This run uses the ASAP7 PDK with modified .lib files. The gates' delay, capacitance and power values were changed, so the results differ from those of the original ASAP7. The other PDK files (.lef, .gds, wire RC) are unchanged.

`config.mk`:
```
export PLATFORM = asap7
export DESIGN_NAME = alu_seq_core
export DESIGN_NICKNAME = d
export VERILOG_FILES = /design/src/rtl/alu_pkg.sv /design/src/rtl/alu_mul_seq.sv /design/src/rtl/alu_seq_core.sv
export SDC_FILE = /design/constraint.sdc
export NUM_CORES = 1
export LEC_CHECK = 0
export BUFFER_PORTS_ARGS = -buffer_cell BUFx4_ASAP7_75t_R
export CAP_MARGIN = 20
export CORE_MARGIN = 0.5
export CORE_UTILIZATION = 45
export CORNER = TC
export CTS_CLUSTER_DIAMETER = 40
export DETAILED_ROUTE_END_ITERATION = 10
export PLACE_DENSITY = 0.68
export REMOVE_ABC_BUFFERS = 1
export SLEW_MARGIN = 25
export SYNTH_ARGS = -nofsm -noshare
export SYNTH_HDL_FRONTEND = slang
export SYNTH_SLANG_ARGS = --single-unit
export TC_NLDM_LIB_FILES = /design/modified/asap7sc7p5t_AO_RVT_TT_nldm_211120.lib /design/modified/asap7sc7p5t_INVBUF_RVT_TT_nldm_220122.lib /design/modified/asap7sc7p5t_OA_RVT_TT_nldm_211120.lib /design/modified/asap7sc7p5t_SIMPLE_RVT_TT_nldm_211120.lib /design/modified/asap7sc7p5t_SEQ_RVT_TT_nldm_220123.lib
```
`constraint.sdc`:
```
# times in ps, capacitances in fF
create_clock -name clk -period 1260 [get_ports clk]
set_input_delay 252 -clock clk [delete_from_list [all_inputs] [get_ports clk]]
set_output_delay 252 -clock clk [all_outputs]
set_load 0.5 [all_outputs]
```
`src/rtl/alu_pkg.sv`:
```
// Shared encodings for the sequential ALU: FSM states, out_sel bit positions,
// in_sel operand-control codes and a one-hot test helper.
package alu_pkg;

  typedef enum logic [1:0] {
    OFF   = 2'b00,
    READY = 2'b01,
    BUSY  = 2'b10,
    DONE  = 2'b11
  } state_t;

  localparam int OP_ADD = 6;
  localparam int OP_SUB = 5;
  localparam int OP_MUL = 4;
  localparam int OP_AND = 3;
  localparam int OP_OR  = 2;
  localparam int OP_XOR = 1;
  localparam int OP_NOT = 0;

  localparam logic [2:0] SEL_HOLD  = 3'b100;
  localparam logic [2:0] SEL_LOAD  = 3'b010;
  localparam logic [2:0] SEL_CLEAR = 3'b001;
  localparam logic [2:0] SEL_ACCUM = 3'b110;

  function automatic logic is_onehot(input logic [6:0] v);
    return (v != 7'd0) && ((v & (v - 7'd1)) == 7'd0);
  endfunction

endpackage

```
`src/rtl/alu_mul_seq.sv`:
```
// Shift-add unsigned multiplier: the first partial product is taken on start,
// the remaining WIDTH-1 on following cycles, so a product takes WIDTH cycles.
module alu_mul_seq
  import alu_pkg::*;
#(
  parameter int WIDTH = 8
) (
  input  logic               clk,
  input  logic               rst,
  input  logic               start,
  input  logic               abort,
  input  logic [WIDTH-1:0]   a,
  input  logic [WIDTH-1:0]   b,
  output logic [2*WIDTH-1:0] prod,
  output logic               busy
);

  localparam int CW = $clog2(WIDTH + 1);
  localparam logic [CW-1:0] LAST = CW'(WIDTH);

  logic [2*WIDTH-1:0] mcand;
  logic [WIDTH-1:0]   mplier;
  logic [CW-1:0]      cnt;

  // cnt counts partial products taken; reaching WIDTH means idle/complete
  always_ff @(posedge clk) begin
    if (rst) begin
      prod   <= '0;
      mcand  <= '0;
      mplier <= '0;
      cnt    <= LAST;
    end else if (start) begin
      prod   <= b[0] ? {{WIDTH{1'b0}}, a} : '0;
      mcand  <= {{(WIDTH-1){1'b0}}, a, 1'b0};
      mplier <= b >> 1;
      cnt    <= CW'(1);
    end else if (abort) begin
      cnt <= LAST;
    end else if (busy) begin
      if (mplier[0]) prod <= prod + mcand;
      mcand  <= mcand << 1;
      mplier <= mplier >> 1;
      cnt    <= cnt + CW'(1);
    end
  end

  assign busy = (cnt != LAST);

endmodule

```
`src/rtl/alu_seq_core.sv`:
```
// Sequential ALU with registered operands, one-hot op select and done/err handshake.
// Define ALU_ACCUM_EN to make in_sel=110 load final1 from the previous result.
module alu_seq_core
  import alu_pkg::*;
#(
  parameter int WIDTH   = 8,
  parameter int NUM_OPS = 7
) (
  input  logic               clk,
  input  logic               rst,
  input  logic               on,
  input  logic [2:0]         in_sel,
  input  logic [WIDTH-1:0]   num1,
  input  logic [WIDTH-1:0]   num2,
  input  logic [NUM_OPS-1:0] out_sel,
  output logic [WIDTH-1:0]   final1,
  output logic [WIDTH-1:0]   final2,
  output logic [WIDTH-1:0]   out,
  output logic [WIDTH-1:0]   out_hi,
  output logic               carry,
  output logic               ovf,
  output logic               zero,
  output logic               done,
  output logic               err,
  output logic [1:0]         currState,
  output logic [1:0]         nextState
);

  if (NUM_OPS != 7 || WIDTH < 2) begin : g_param_check
    $error("alu_seq_core: NUM_OPS must be 7 and WIDTH at least 2");
  end

  state_t               state, next;
  logic [NUM_OPS-1:0]   op;
  logic [WIDTH-1:0]     op_a, op_b;
  logic                 sel_ok, issue, mul_busy;
  logic [2*WIDTH-1:0]   prod;
  logic [WIDTH:0]       sum, diff;
  logic [WIDTH-1:0]     res;
  logic                 res_c, res_v;

  assign sel_ok = is_onehot(out_sel);
  assign issue  = (state == READY) && on && sel_ok;

  alu_mul_seq #(.WIDTH(WIDTH)) u_mul (
    .clk   (clk),
    .rst   (rst),
    .start (issue && out_sel[OP_MUL]),
    .abort (~on),
    .a     (final1),
    .b     (final2),
    .prod  (prod),
    .busy  (mul_busy)
  );

  always_comb begin
    next = state;
    case (state)
      OFF:   if (on) next = READY;
      READY: if (!on) next = OFF; else if (sel_ok) next = BUSY;
      BUSY:  if (!on) next = OFF; else if (!op[OP_MUL] || !mul_busy) next = DONE;
      DONE:  next = on ? READY : OFF;
    endcase
  end

  // Single-cycle ops work on the operand snapshot taken at issue
  assign sum  = {1'b0, op_a} + {1'b0, op_b};
  assign diff = {1'b0, op_a} - {1'b0, op_b};

  always_comb begin
    res   = '0;
    res_c = 1'b0;
    res_v = 1'b0;
    if (op[OP_ADD]) begin
      res   = sum[WIDTH-1:0];
      res_c = sum[WIDTH];
      res_v = (op_a[WIDTH-1] == op_b[WIDTH-1]) && (sum[WIDTH-1] != op_a[WIDTH-1]);
    end else if (op[OP_SUB]) begin
      res   = diff[WIDTH-1:0];
      res_c = diff[WIDTH];
      res_v = (op_a[WIDTH-1] != op_b[WIDTH-1]) && (diff[WIDTH-1] != op_a[WIDTH-1]);
    end else if (op[OP_AND]) begin
      res = op_a & op_b;
    end else if (op[OP_OR]) begin
      res = op_a | op_b;
    end else if (op[OP_XOR]) begin
      res = op_a ^ op_b;
    end else if (op[OP_NOT]) begin
      res = ~op_a;
    end
  end

  always_ff @(posedge clk) begin
    if (rst) begin
      state  <= OFF;
      op     <= '0;
      op_a   <= '0;
      op_b   <= '0;
      final1 <= '0;
      final2 <= '0;
      out    <= '0;
      out_hi <= '0;
      carry  <= 1'b0;
      ovf    <= 1'b0;
      zero   <= 1'b0;
      done   <= 1'b0;
      err    <= 1'b0;
    end else begin
      state <= next;
      done  <= 1'b0;
      err   <= (state == READY) && on && !sel_ok;
      if (issue) begin
        op   <= out_sel;
        op_a <= final1;
        op_b <= final2;
      end
      // Operands are frozen while a computation is in flight
      if (state != BUSY) begin
        case (in_sel)
          SEL_HOLD: ;
          SEL_LOAD: begin
            final1 <= num1;
            final2 <= num2;
          end
          SEL_CLEAR: begin
            final1 <= '0;
            final2 <= '0;
          end
`ifdef ALU_ACCUM_EN
          SEL_ACCUM: begin
            final1 <= out;
            final2 <= num2;
          end
`else
          SEL_ACCUM: ;
`endif
          default: ;
        endcase
      end
      if (state == BUSY && next == DONE) begin
        done <= 1'b1;
        if (op[OP_MUL]) begin
          out    <= prod[WIDTH-1:0];
          out_hi <= prod[2*WIDTH-1:WIDTH];
          carry  <= 1'b0;
          ovf    <= 1'b0;
          zero   <= (prod == '0);
        end else begin
          out    <= res;
          out_hi <= '0;
          carry  <= res_c;
          ovf    <= res_v;
          zero   <= (res == '0);
        end
      end
    end
  end

  assign currState = state;
  assign nextState = next;

endmodule

```
`asap7_excerpts/config.mk`:
```
# Some lines of asap7/config.mk
# The design's config.mk overrides what is set with ?=.
export DONT_USE_CELLS          = *x1p*_ASAP7* *xp*_ASAP7*
export DONT_USE_CELLS          += SDF* ICG*
export IO_PLACER_H             ?= M4
export IO_PLACER_V             ?= M5
export MIN_ROUTING_LAYER       ?= M2
export MIN_CLK_ROUTING_LAYER   ?= M4
export MAX_ROUTING_LAYER       ?= M7
```
`asap7_excerpts/tech.lef`:
```
# Some lines of asap7/lef/asap7_tech_1x_201209.lef
LAYER M2
  TYPE ROUTING ;
  DIRECTION HORIZONTAL ;
  WIDTH 0.018 ;
  PITCH 0.045 0.036 ;
END M2
LAYER M3
  TYPE ROUTING ;
  DIRECTION VERTICAL ;
  PITCH 0.036 ;
  WIDTH 0.018 ;
END M3
LAYER M4
  TYPE ROUTING ;
  DIRECTION HORIZONTAL ;
  PITCH 0.048 ;
  WIDTH 0.024 ;
END M4
LAYER M5
  TYPE ROUTING ;
  DIRECTION VERTICAL ;
  PITCH 0.048 ;
  WIDTH 0.024 ;
END M5
LAYER M6
  TYPE ROUTING ;
  DIRECTION HORIZONTAL ;
  PITCH 0.064 ;
  WIDTH 0.032 ;
END M6
LAYER M7
  TYPE ROUTING ;
  DIRECTION VERTICAL ;
  PITCH 0.064 ;
  WIDTH 0.032 ;
  TYPE ROUTING ;
  DIRECTION VERTICAL ;
END M7
# Some lines of asap7/lef/asap7sc7p5t_28_R_1x_220121a.lef
SITE asap7sc7p5t
  CLASS CORE ;
  SIZE 0.054 BY 0.270 ;
END asap7sc7p5t
```
`asap7_excerpts/setRC.tcl`:
```
# Some lines of asap7/setRC.tcl
# Resistance in kohm and capacitance in fF, per um of wire. Final timing uses extracted values instead.
set_layer_rc -layer M2 -resistance 4.62311E-02 -capacitance 1.84542E-01
set_layer_rc -layer M3 -resistance 3.63251E-02 -capacitance 1.53955E-01
set_layer_rc -layer M4 -resistance 2.03083E-02 -capacitance 1.89434E-01
set_layer_rc -layer M5 -resistance 1.93005E-02 -capacitance 1.71593E-01
set_layer_rc -layer M6 -resistance 1.18619E-02 -capacitance 1.76146E-01
set_layer_rc -layer M7 -resistance 1.25311E-02 -capacitance 1.47030E-01
set_wire_rc -signal -resistance 3.23151E-02 -capacitance 1.73323E-01
set_wire_rc -clock -resistance 5.13971E-02 -capacitance 1.44549E-01
```
`asap7_excerpts/modified/cells.lib`:
```
/* Modified .lib (not the original ASAP7 values) */
/* Excerpt of the modified library that the flow read. It holds, for a selection of cell families,
   the type with the most instances after synthesis. It also covers part of the worst setup path
   after synthesis. Some of that path's arcs have their delay table, with only the index points near
   the path's slews and loads. Of an arc's conditions, only those that set its delay on the path are
   kept. Further tables are examples, with their first few index points only. All files have the
   units and conditions of the first. Other cells, attributes and tables are omitted. */
/* /design/modified/asap7sc7p5t_AO_RVT_TT_nldm_211120.lib (modified) */
library (asap7sc7p5t_AO_RVT_TT_nldm_211120) {
  delay_model : table_lookup;
  capacitive_load_unit (1,ff);
  leakage_power_unit : "1pW";
  time_unit : "1ps";
  voltage_unit : "1V";
  nom_voltage : 0.7;
  lu_table_template (delay_template_7x7_x1) {
    variable_1 : input_net_transition;
    variable_2 : total_output_net_capacitance;
  }
  cell (AO21x1_ASAP7_75t_R) {
    area : 0.08748;
    leakage_power () {
      value : 274.213;
    }
    pin (Y) {
      direction : output;
      function : "(A1 * A2) + (B)";
      max_capacitance : 46.08;
      timing () {
        related_pin : "A1";
        timing_sense : positive_unate;
        timing_type : combinational;
        cell_rise (delay_template_7x7_x1) {
          index_1 ("5, 10");
          index_2 ("0.72, 1.44");
          values ( \
            "30.6279, 36.6393", \
            "32.663, 38.6715" \
          );
        }
      }
    }
    pin (A1) {
      direction : input;
      capacitance : 0.66723;
    }
    pin (A2) {
      direction : input;
      capacitance : 0.684024;
    }
    pin (B) {
      direction : input;
      capacitance : 0.684884;
    }
  }
}
/* /design/modified/asap7sc7p5t_INVBUF_RVT_TT_nldm_220122.lib (modified) */
library (asap7sc7p5t_INVBUF_RVT_TT_nldm_211120) {
  lu_table_template (delay_template_7x7_x1) {
    variable_1 : input_net_transition;
    variable_2 : total_output_net_capacitance;
  }
  cell (BUFx2_ASAP7_75t_R) {
    area : 0.0729;
    leakage_power () {
      value : 148.704;
    }
    pin (Y) {
      direction : output;
      function : "A";
      max_capacitance : 92.16;
      timing () {
        related_pin : "A";
        timing_sense : positive_unate;
        timing_type : combinational;
        cell_rise (delay_template_7x7_x1) {
          index_1 ("10, 20");
          index_2 ("1.44, 2.88, 5.76, 11.52");
          values ( \
            "28.5967, 33.5572, 42.8552, 60.2315", \
            "33.5336, 38.5277, 47.618, 64.9902" \
          );
        }
      }
    }
    pin (A) {
      direction : input;
      capacitance : 0.582364;
    }
  }
  cell (INVx1_ASAP7_75t_R) {
    area : 0.04374;
    leakage_power () {
      value : 64.4601;
    }
    pin (Y) {
      direction : output;
      function : "!A";
      max_capacitance : 46.08;
      timing () {
        related_pin : "A";
        timing_sense : negative_unate;
        timing_type : combinational;
        cell_rise (delay_template_7x7_x1) {
          index_1 ("20, 40");
          index_2 ("0.72, 1.44, 2.88, 5.76");
          values ( \
            "14.0278, 18.475, 25.6092, 39.2736", \
            "18.9848, 25.0453, 34.1657, 48.3539" \
          );
        }
      }
    }
    pin (A) {
      direction : input;
      capacitance : 0.768711;
    }
  }
}
/* /design/modified/asap7sc7p5t_OA_RVT_TT_nldm_211120.lib (modified) */
library (asap7sc7p5t_OA_RVT_TT_nldm_211120) {
  lu_table_template (delay_template_7x7_x1) {
    variable_1 : input_net_transition;
    variable_2 : total_output_net_capacitance;
  }
  power_lut_template (power_template_7x7_x1) {
    variable_1 : input_transition_time;
    variable_2 : total_output_net_capacitance;
  }
  cell (OA211x2_ASAP7_75t_R) {
    area : 0.11664;
    leakage_power () {
      value : 163.199;
    }
    pin (Y) {
      direction : output;
      function : "(A1 * B * C) + (A2 * B * C)";
      max_capacitance : 92.16;
      timing () {
        related_pin : "A1";
        timing_sense : positive_unate;
        timing_type : combinational;
        cell_rise (delay_template_7x7_x1) {
          index_1 ("5, 10");
          index_2 ("1.44, 2.88, 5.76");
          values ( \
            "33.6035, 38.9513, 47.88", \
            "35.4033, 40.7578, 49.676" \
          );
        }
      }
      internal_power () {
        related_pin : "C";
        when : "(!A1 * A2 * B)";
        rise_power (power_template_7x7_x1) {
          index_1 ("5, 10");
          index_2 ("1.44, 2.88, 5.76");
          values ( \
            "0.173328, 0.179022, 0.186296", \
            "0.171513, 0.177335, 0.185108" \
          );
        }
      }
    }
    pin (A1) {
      direction : input;
      capacitance : 0.512497;
    }
    pin (A2) {
      direction : input;
      capacitance : 0.542753;
    }
    pin (B) {
      direction : input;
      capacitance : 0.413503;
    }
    pin (C) {
      direction : input;
      capacitance : 0.424677;
    }
  }
}
/* /design/modified/asap7sc7p5t_SIMPLE_RVT_TT_nldm_211120.lib (modified) */
library (asap7sc7p5t_SIMPLE_RVT_TT_nldm_211120) {
  lu_table_template (delay_template_7x7_x1) {
    variable_1 : input_net_transition;
    variable_2 : total_output_net_capacitance;
  }
  power_lut_template (power_template_7x7_x1) {
    variable_1 : input_transition_time;
    variable_2 : total_output_net_capacitance;
  }
  cell (AND2x2_ASAP7_75t_R) {
    area : 0.08748;
    leakage_power () {
      value : 218.688;
    }
    pin (Y) {
      direction : output;
      function : "(A * B)";
      max_capacitance : 92.16;
    }
    pin (A) {
      direction : input;
      capacitance : 0.531659;
    }
    pin (B) {
      direction : input;
      capacitance : 0.578954;
    }
  }
  cell (AND3x1_ASAP7_75t_R) {
    area : 0.08748;
    pin (Y) {
      direction : output;
      function : "(A * B * C)";
      max_capacitance : 46.08;
      timing () {
        related_pin : "A";
        timing_sense : positive_unate;
        timing_type : combinational;
        cell_rise (delay_template_7x7_x1) {
          index_1 ("20, 40");
          index_2 ("0.72, 1.44");
          values ( \
            "34.4059, 39.3158", \
            "40.8382, 45.8955" \
          );
        }
      }
    }
    pin (A) {
      direction : input;
      capacitance : 0.648731;
    }
    pin (B) {
      direction : input;
      capacitance : 0.608317;
    }
    pin (C) {
      direction : input;
      capacitance : 0.607519;
    }
  }
  cell (MAJx2_ASAP7_75t_R) {
    area : 0.13122;
    leakage_power () {
      value : 277.264;
    }
    pin (Y) {
      direction : output;
      function : "(A * B) + (A * C) + (B * C)";
      max_capacitance : 92.16;
      timing () {
        related_pin : "A";
        timing_sense : positive_unate;
        timing_type : combinational;
        cell_rise (delay_template_7x7_x1) {
          index_1 ("5, 10");
          index_2 ("1.44, 2.88");
          values ( \
            "26.822, 31.5815", \
            "28.6478, 33.3978" \
          );
        }
      }
    }
    pin (A) {
      direction : input;
      capacitance : 0.537856;
    }
    pin (B) {
      direction : input;
      capacitance : 1.01494;
    }
    pin (C) {
      direction : input;
      capacitance : 0.863109;
    }
  }
  cell (NAND2x1_ASAP7_75t_R) {
    area : 0.08748;
    leakage_power () {
      value : 207.105;
    }
    pin (Y) {
      direction : output;
      function : "(!A) + (!B)";
      max_capacitance : 46.08;
      timing () {
        related_pin : "A";
        timing_sense : negative_unate;
        timing_type : combinational;
        cell_rise (delay_template_7x7_x1) {
          index_1 ("5, 10, 20");
          index_2 ("0.72, 1.44, 2.88");
          values ( \
            "17.8486, 22.947, 32.8912", \
            "20.7991, 26.0649, 35.9759", \
            "27.0912, 32.2577, 42.2915" \
          );
        }
      }
    }
    pin (A) {
      direction : input;
      capacitance : 1.00999;
    }
    pin (B) {
      direction : input;
      capacitance : 1.01014;
    }
  }
  cell (NOR2x1_ASAP7_75t_R) {
    area : 0.08748;
    leakage_power () {
      value : 125.556;
    }
    pin (Y) {
      direction : output;
      function : "(!A * !B)";
      max_capacitance : 46.08;
      timing () {
        related_pin : "A";
        timing_sense : negative_unate;
        timing_type : combinational;
        cell_rise (delay_template_7x7_x1) {
          index_1 ("5, 10, 20");
          index_2 ("0.72, 1.44, 2.88");
          values ( \
            "12.155, 15.8294, 23.068", \
            "14.1242, 17.8276, 25.1039", \
            "17.2507, 21.3716, 28.687" \
          );
        }
      }
    }
    pin (A) {
      direction : input;
      capacitance : 1.2517;
    }
    pin (B) {
      direction : input;
      capacitance : 1.27147;
    }
  }
  cell (OR2x2_ASAP7_75t_R) {
    area : 0.08748;
    pin (Y) {
      direction : output;
      function : "(A) + (B)";
      max_capacitance : 92.16;
      timing () {
        related_pin : "A";
        timing_sense : positive_unate;
        timing_type : combinational;
        cell_rise (delay_template_7x7_x1) {
          index_1 ("40, 80");
          index_2 ("1.44, 2.88, 5.76");
          values ( \
            "51.6239, 57.5372, 68.103", \
            "65.8343, 71.9512, 82.6108" \
          );
        }
      }
    }
    pin (A) {
      direction : input;
      capacitance : 0.481381;
    }
    pin (B) {
      direction : input;
      capacitance : 0.494726;
    }
  }
  cell (OR3x1_ASAP7_75t_R) {
    area : 0.08748;
    leakage_power () {
      value : 129.41;
    }
    pin (Y) {
      direction : output;
      function : "(A) + (B) + (C)";
      max_capacitance : 46.08;
      internal_power () {
        related_pin : "C";
        rise_power (power_template_7x7_x1) {
          index_1 ("5, 10");
          index_2 ("0.72, 1.44");
          values ( \
            "0.142, 0.147941", \
            "0.136764, 0.142595" \
          );
        }
      }
    }
    pin (A) {
      direction : input;
      capacitance : 0.561934;
    }
    pin (B) {
      direction : input;
      capacitance : 0.525409;
    }
    pin (C) {
      direction : input;
      capacitance : 0.525681;
    }
  }
  cell (OR4x1_ASAP7_75t_R) {
    area : 0.10206;
    pin (Y) {
      direction : output;
      function : "(A) + (B) + (C) + (D)";
      max_capacitance : 46.08;
      timing () {
        related_pin : "D";
        timing_sense : positive_unate;
        timing_type : combinational;
        cell_fall (delay_template_7x7_x1) {
          index_1 ("5, 10");
          index_2 ("2.88, 5.76");
          values ( \
            "81.9046, 101.019", \
            "83.6294, 102.75" \
          );
        }
      }
    }
    pin (A) {
      direction : input;
      capacitance : 0.566366;
    }
    pin (B) {
      direction : input;
      capacitance : 0.524262;
    }
    pin (C) {
      direction : input;
      capacitance : 0.520388;
    }
    pin (D) {
      direction : input;
      capacitance : 0.53887;
    }
  }
  cell (XNOR2x2_ASAP7_75t_R) {
    area : 0.16038;
    leakage_power () {
      value : 461.247;
    }
    pin (Y) {
      direction : output;
      function : "(A * B) + (!A * !B)";
      max_capacitance : 92.16;
      timing () {
        related_pin : "B";
        timing_sense : positive_unate;
        timing_type : combinational;
        when : "A";
        cell_fall (delay_template_7x7_x1) {
          index_1 ("10, 20, 40");
          index_2 ("2.88, 5.76");
          values ( \
            "50.2438, 59.8428", \
            "54.1885, 63.782", \
            "61.6608, 71.2168" \
          );
        }
      }
    }
    pin (A) {
      direction : input;
      capacitance : 1.20609;
    }
    pin (B) {
      direction : input;
      capacitance : 1.16603;
    }
  }
}
/* /design/modified/asap7sc7p5t_SEQ_RVT_TT_nldm_220123.lib (modified) */
library (asap7sc7p5t_SEQ_RVT_TT_nldm_220123) {
  lu_table_template (delay_template_7x7) {
    variable_1 : input_net_transition;
    variable_2 : total_output_net_capacitance;
  }
  power_lut_template (passive_power_template_7x1) {
    variable_1 : input_transition_time;
  }
  cell (DFFHQNx1_ASAP7_75t_R) {
    area : 0.2916;
    leakage_power () {
      value : 505.421;
    }
    pin (QN) {
      direction : output;
      function : "IQN";
      max_capacitance : 46.08;
      timing () {
        related_pin : "CLK";
        timing_sense : non_unate;
        timing_type : rising_edge;
        cell_rise (delay_template_7x7) {
          index_1 ("5, 10, 20");
          index_2 ("0.72, 1.44, 2.88");
          values ( \
            "63.2956, 69.874, 80.5881", \
            "65.6253, 72.2111, 82.9275", \
            "70.024, 76.6117, 87.3269" \
          );
        }
      }
    }
    pin (CLK) {
      direction : input;
      capacitance : 0.555441;
      internal_power () {
        when : "(!D * !QN)";
        fall_power (passive_power_template_7x1) {
          index_1 ("5, 10");
          values ( \
            "0.550884, 0.547589" \
          );
        }
      }
    }
    pin (D) {
      direction : input;
      capacitance : 0.653822;
    }
    ff (IQN,IQNN) {
      clocked_on : "CLK";
      next_state : "!D";
    }
  }
}
```
The following results are with the modified .lib, not the original.
Use of the excerpt's cells after synthesis
Cells by type
  INVx1: count 106, area of all instances 4.636 µm²
  DFFHQNx1: count 104, area of all instances 30.326 µm²
  OR3x1: count 67, area of all instances 5.861 µm²
  NAND2x1: count 64, area of all instances 5.599 µm²
  BUFx2: count 62, area of all instances 4.520 µm²
  OA211x2: count 58, area of all instances 6.765 µm²
  NOR2x1: count 47, area of all instances 4.112 µm²
  AO21x1: count 28, area of all instances 2.449 µm²
  AND2x2: count 25, area of all instances 2.187 µm²
  OR2x2: count 25, area of all instances 2.187 µm²
  XNOR2x2: count 23, area of all instances 3.689 µm²
  MAJx2: count 22, area of all instances 2.887 µm²
  AND3x1: count 19, area of all instances 1.662 µm²
  OR4x1: count 4, area of all instances 0.408 µm²
  other types (25): count 178, area of all instances 23.926 µm²
  total: count 832, area of all instances 101.214 µm²

Cell delays on the worst setup path before layout
No wires, ideal clock.
Launch
  path kind: input port to output port
  input arrival: 252.0 ps
Arc by arc
  OR4x1: pins D to Y, edges fall to fall, input slew 0.0 ps, output load 3.00 fF, cell delay 81.0 ps, arrival at the output 333.0 ps
  OR3x1: pins C to Y, edges fall to fall, input slew 51.1 ps, output load 1.04 fF, cell delay 65.6 ps, arrival at the output 398.6 ps
  XNOR2x2: pins B to Y, edges fall to fall, input slew 25.5 ps, output load 3.34 fF, cell delay 57.8 ps, arrival at the output 456.4 ps
  INVx1: pins A to Y, edges fall to rise, input slew 29.7 ps, output load 2.27 fF, cell delay 26.3 ps, arrival at the output 482.7 ps
  AND3x1: pins A to Y, edges rise to rise, input slew 32.4 ps, output load 0.58 fF, cell delay 37.4 ps, arrival at the output 520.1 ps
  BUFx2: pins A to Y, edges rise to rise, input slew 16.6 ps, output load 6.68 fF, cell delay 48.8 ps, arrival at the output 568.9 ps
  OR2x2: pins A to Y, edges rise to rise, input slew 49.7 ps, output load 0.58 fF, cell delay 51.5 ps, arrival at the output 620.4 ps
  BUFx2: pins A to Y, edges rise to rise, input slew 15.3 ps, output load 1.08 fF, cell delay 30.0 ps, arrival at the output 650.4 ps
At the end point
  arrival time: 650.4 ps
  required time: 1008.0 ps
  slack: 357.6 ps

The following results are with the modified .lib, not the original.
==> reports/summary.txt <==
Yosys warnings: 1
WL M2: 934 um
CTS tree: done
Sum Neg Setup Slack: 0 ps
fin crit period: 963 ps
Detail Placement HPWL: 1510 um
Initial Utilization: 45.7%
WHS Path Cells: 1
Fin. Hold Viols: 0
GRT Overall Usage: 9.71%
Area Overhead vs Synth: 8.05%
Least-Margin Pin Slew: 216 ps
Yosys reg bits: 104
Ports: 70
dpl ws: 307 ps
FFs w/ async S/R, synth: 0%
Leak: 182 nW
DR WL/cell: 2.13 um
routability congestion estimate: 0.554
post-synthesis sequential area ratio: 30.0%
first-pass GRT wire length: 3260 um
most frequent cells in the layout: INVx1, DFFHQNx1, BUFx4
# fillers: 1176
RSZ-0062 raised after global routing: false
Tcrit/Tclk final: 76.4%
Final Max Slew Viols: 0
Routed Antenna Nets: 0
mapped cell area: 101 um^2
CP endpoint kind: primary output
Die Width: 16.0 um
CTS clk-pin slew, worst paths: 54 ps
IO Port Bufs: 69
Post-route DRC: 0
fmax: 1040 MHz
max-cap violations: 0
Final Power: 0.173 mW
critical path data arrival time: 711 ps
top routing layer in use: M5
Tightest Hold Check Type: flip-flop to flip-flop
Cell Area, Placed: 107 um^2
global route overflow: 0
Die Height: 16.0 um
R2R depth: 13
die footprint: 256 um^2
Detailed Route WL: 2070 um
# clock sinks: 104
placed cell count: 954
hold_buf cts: 0
# Post-CTS Setup Buffers: 0
Critical Path Fanout Max: 6
Setup Skew: 8.91 ps
Cell Rows: 55
worst relative slew slack: 32.7%
share of cells above drive strength 1: 38.6%
nets: 892
via/cell ratio: 7.47
DR WL M3: 951 um
Pwr per Cell Area: 1580 nW/um^2
CTS Buf Count: 9
CTS resizes: 0
endpoints failing setup: 0
Post-Layout Cell Count: 972
DR pass1 iterations: 4
final instance area: 109 um^2
Clock Latency Late Sink: 112 ps
most common cell after layout, fill and taps aside: INVx1
status: finished, final reports clean
nature of the critical path startpoint: primary input
clock buffer depth: 2
synthesized instance count: 832
CP Class: primary input to primary output
Antenna Cells: 0
vias: 7261
Core Region: 221 um^2
syn avg cell area: 0.122 um^2
M4 wire length: 154 um
final worst slack: 297 ps
Req. time, crit path: 1008 ps
Peak VDD IR: 548 uV
Post-synth top flop: DFFHQNx1
largest net degree at the start of global routing: 47
vias in the first global route: 6439
detailed router's first-iteration violation count: 286
Yosys cell types: 39
H-tree depth: 3
Root Buffer: BUFx4
flip-flops by register name, summed over array words and instances (netlist names):
signal        count
final1            8
op_a              8
u_mul.prod       16
out_hi            8
err               1
u_mul.mplier      7
op                7
done              1
u_mul.cnt         4
currState         2
u_mul.mcand      15
zero              1
final2            8
out               8
op_b              8
carry             1
ovf               1
area by class of cell:
type | instances | area (um^2) | share of cell area (%)
Multi-Input combinational cell | 557 | 61.4 | 56.2
Tap cell | 110 | 3.21 | 2.93
Sequential cell | 104 | 30.3 | 27.7
Clock buffer | 9 | 0.919 | 0.840
Clock inverter | 7 | 0.846 | 0.773
Inverter | 106 | 4.65 | 4.25
Timing Repair Buffer | 79 | 8.00 | 7.32
critical path: stages:
cell	delay (ps)
BUFx4	42
OR4x1	92
OR3x1	68
XNOR2x2	64
INVx1	28
NAND2x1	39
OR3x1	42
AND3x1	39
BUFx4	42
Yosys cell counts, drive strengths merged (8+ instances only):
| master | instances | area share [%] |
|---|---|---|
| OR3 | 67 | 5.8 |
| AOI211 | 20 | 3.5 |
| INV | 106 | 4.6 |
| DFFHQN | 104 | 30 |
| OA211 | 58 | 6.7 |
| AND3 | 19 | 1.6 |
| NOR2 | 47 | 4.1 |
| BUF | 65 | 4.8 |
| AND4 | 11 | 1.1 |
| AND2 | 25 | 2.2 |
| AO21 | 30 | 2.6 |
| OA21 | 53 | 5.3 |
| OAI21 | 10 | 1.2 |
| XNOR2 | 23 | 3.6 |
| AOI21 | 8 | 0.92 |
| NAND2 | 64 | 5.5 |
| XOR2 | 12 | 1.9 |
| OR2 | 25 | 2.2 |
| MAJ | 22 | 2.9 |
| AO32 | 13 | 1.5 |
per-layer routing:
metal | GRT usage, % | up-vias
M1 | - | 2894
M3 | 18.1 | 371
M4 | 2.15 | 32
M7 | 0 | -
M2 | 25.4 | 3964
M5 | 1.79 | 0
M6 | 0 | 0
kinds of logic after synthesis:
logic type | synth area share, %
and+or+nand+nor | 24.4
adders and majority gates | 4.06
DFF | 30.0
AOI/OAI and AO/OA | 26.6
xor gates and xnor gates | 5.55
buffers and inverters | 9.36
power breakdown:
group / internal (mW) / switching (mW)
combinational: 0.00983 / 0.00967
clock: 0.0148 / 0.0410
sequential: 0.0948 / 0.00260
total: 0.119 / 0.0533
stage by stage:
step	hold WS (ps)	util, %
global route	95.8	49.4
finish	92.4	49.4
floorplan	89.3	-
global placement	94.9	48.5
CTS	93.2	49.3
detailed placement	94.4	48.5
worst paths after layout:
kind / start / to / slack, ps
max: out_sel[4] / nextState[0] / 297
max reg2reg: u_mul.mcand[1] / u_mul.prod[14] / 485
min reg2reg: u_mul.mplier[1] / u_mul.mplier[1] / 92
min: u_mul.mplier[1] / u_mul.mplier[1] / 92
Power figures use the tool's default switching activity.
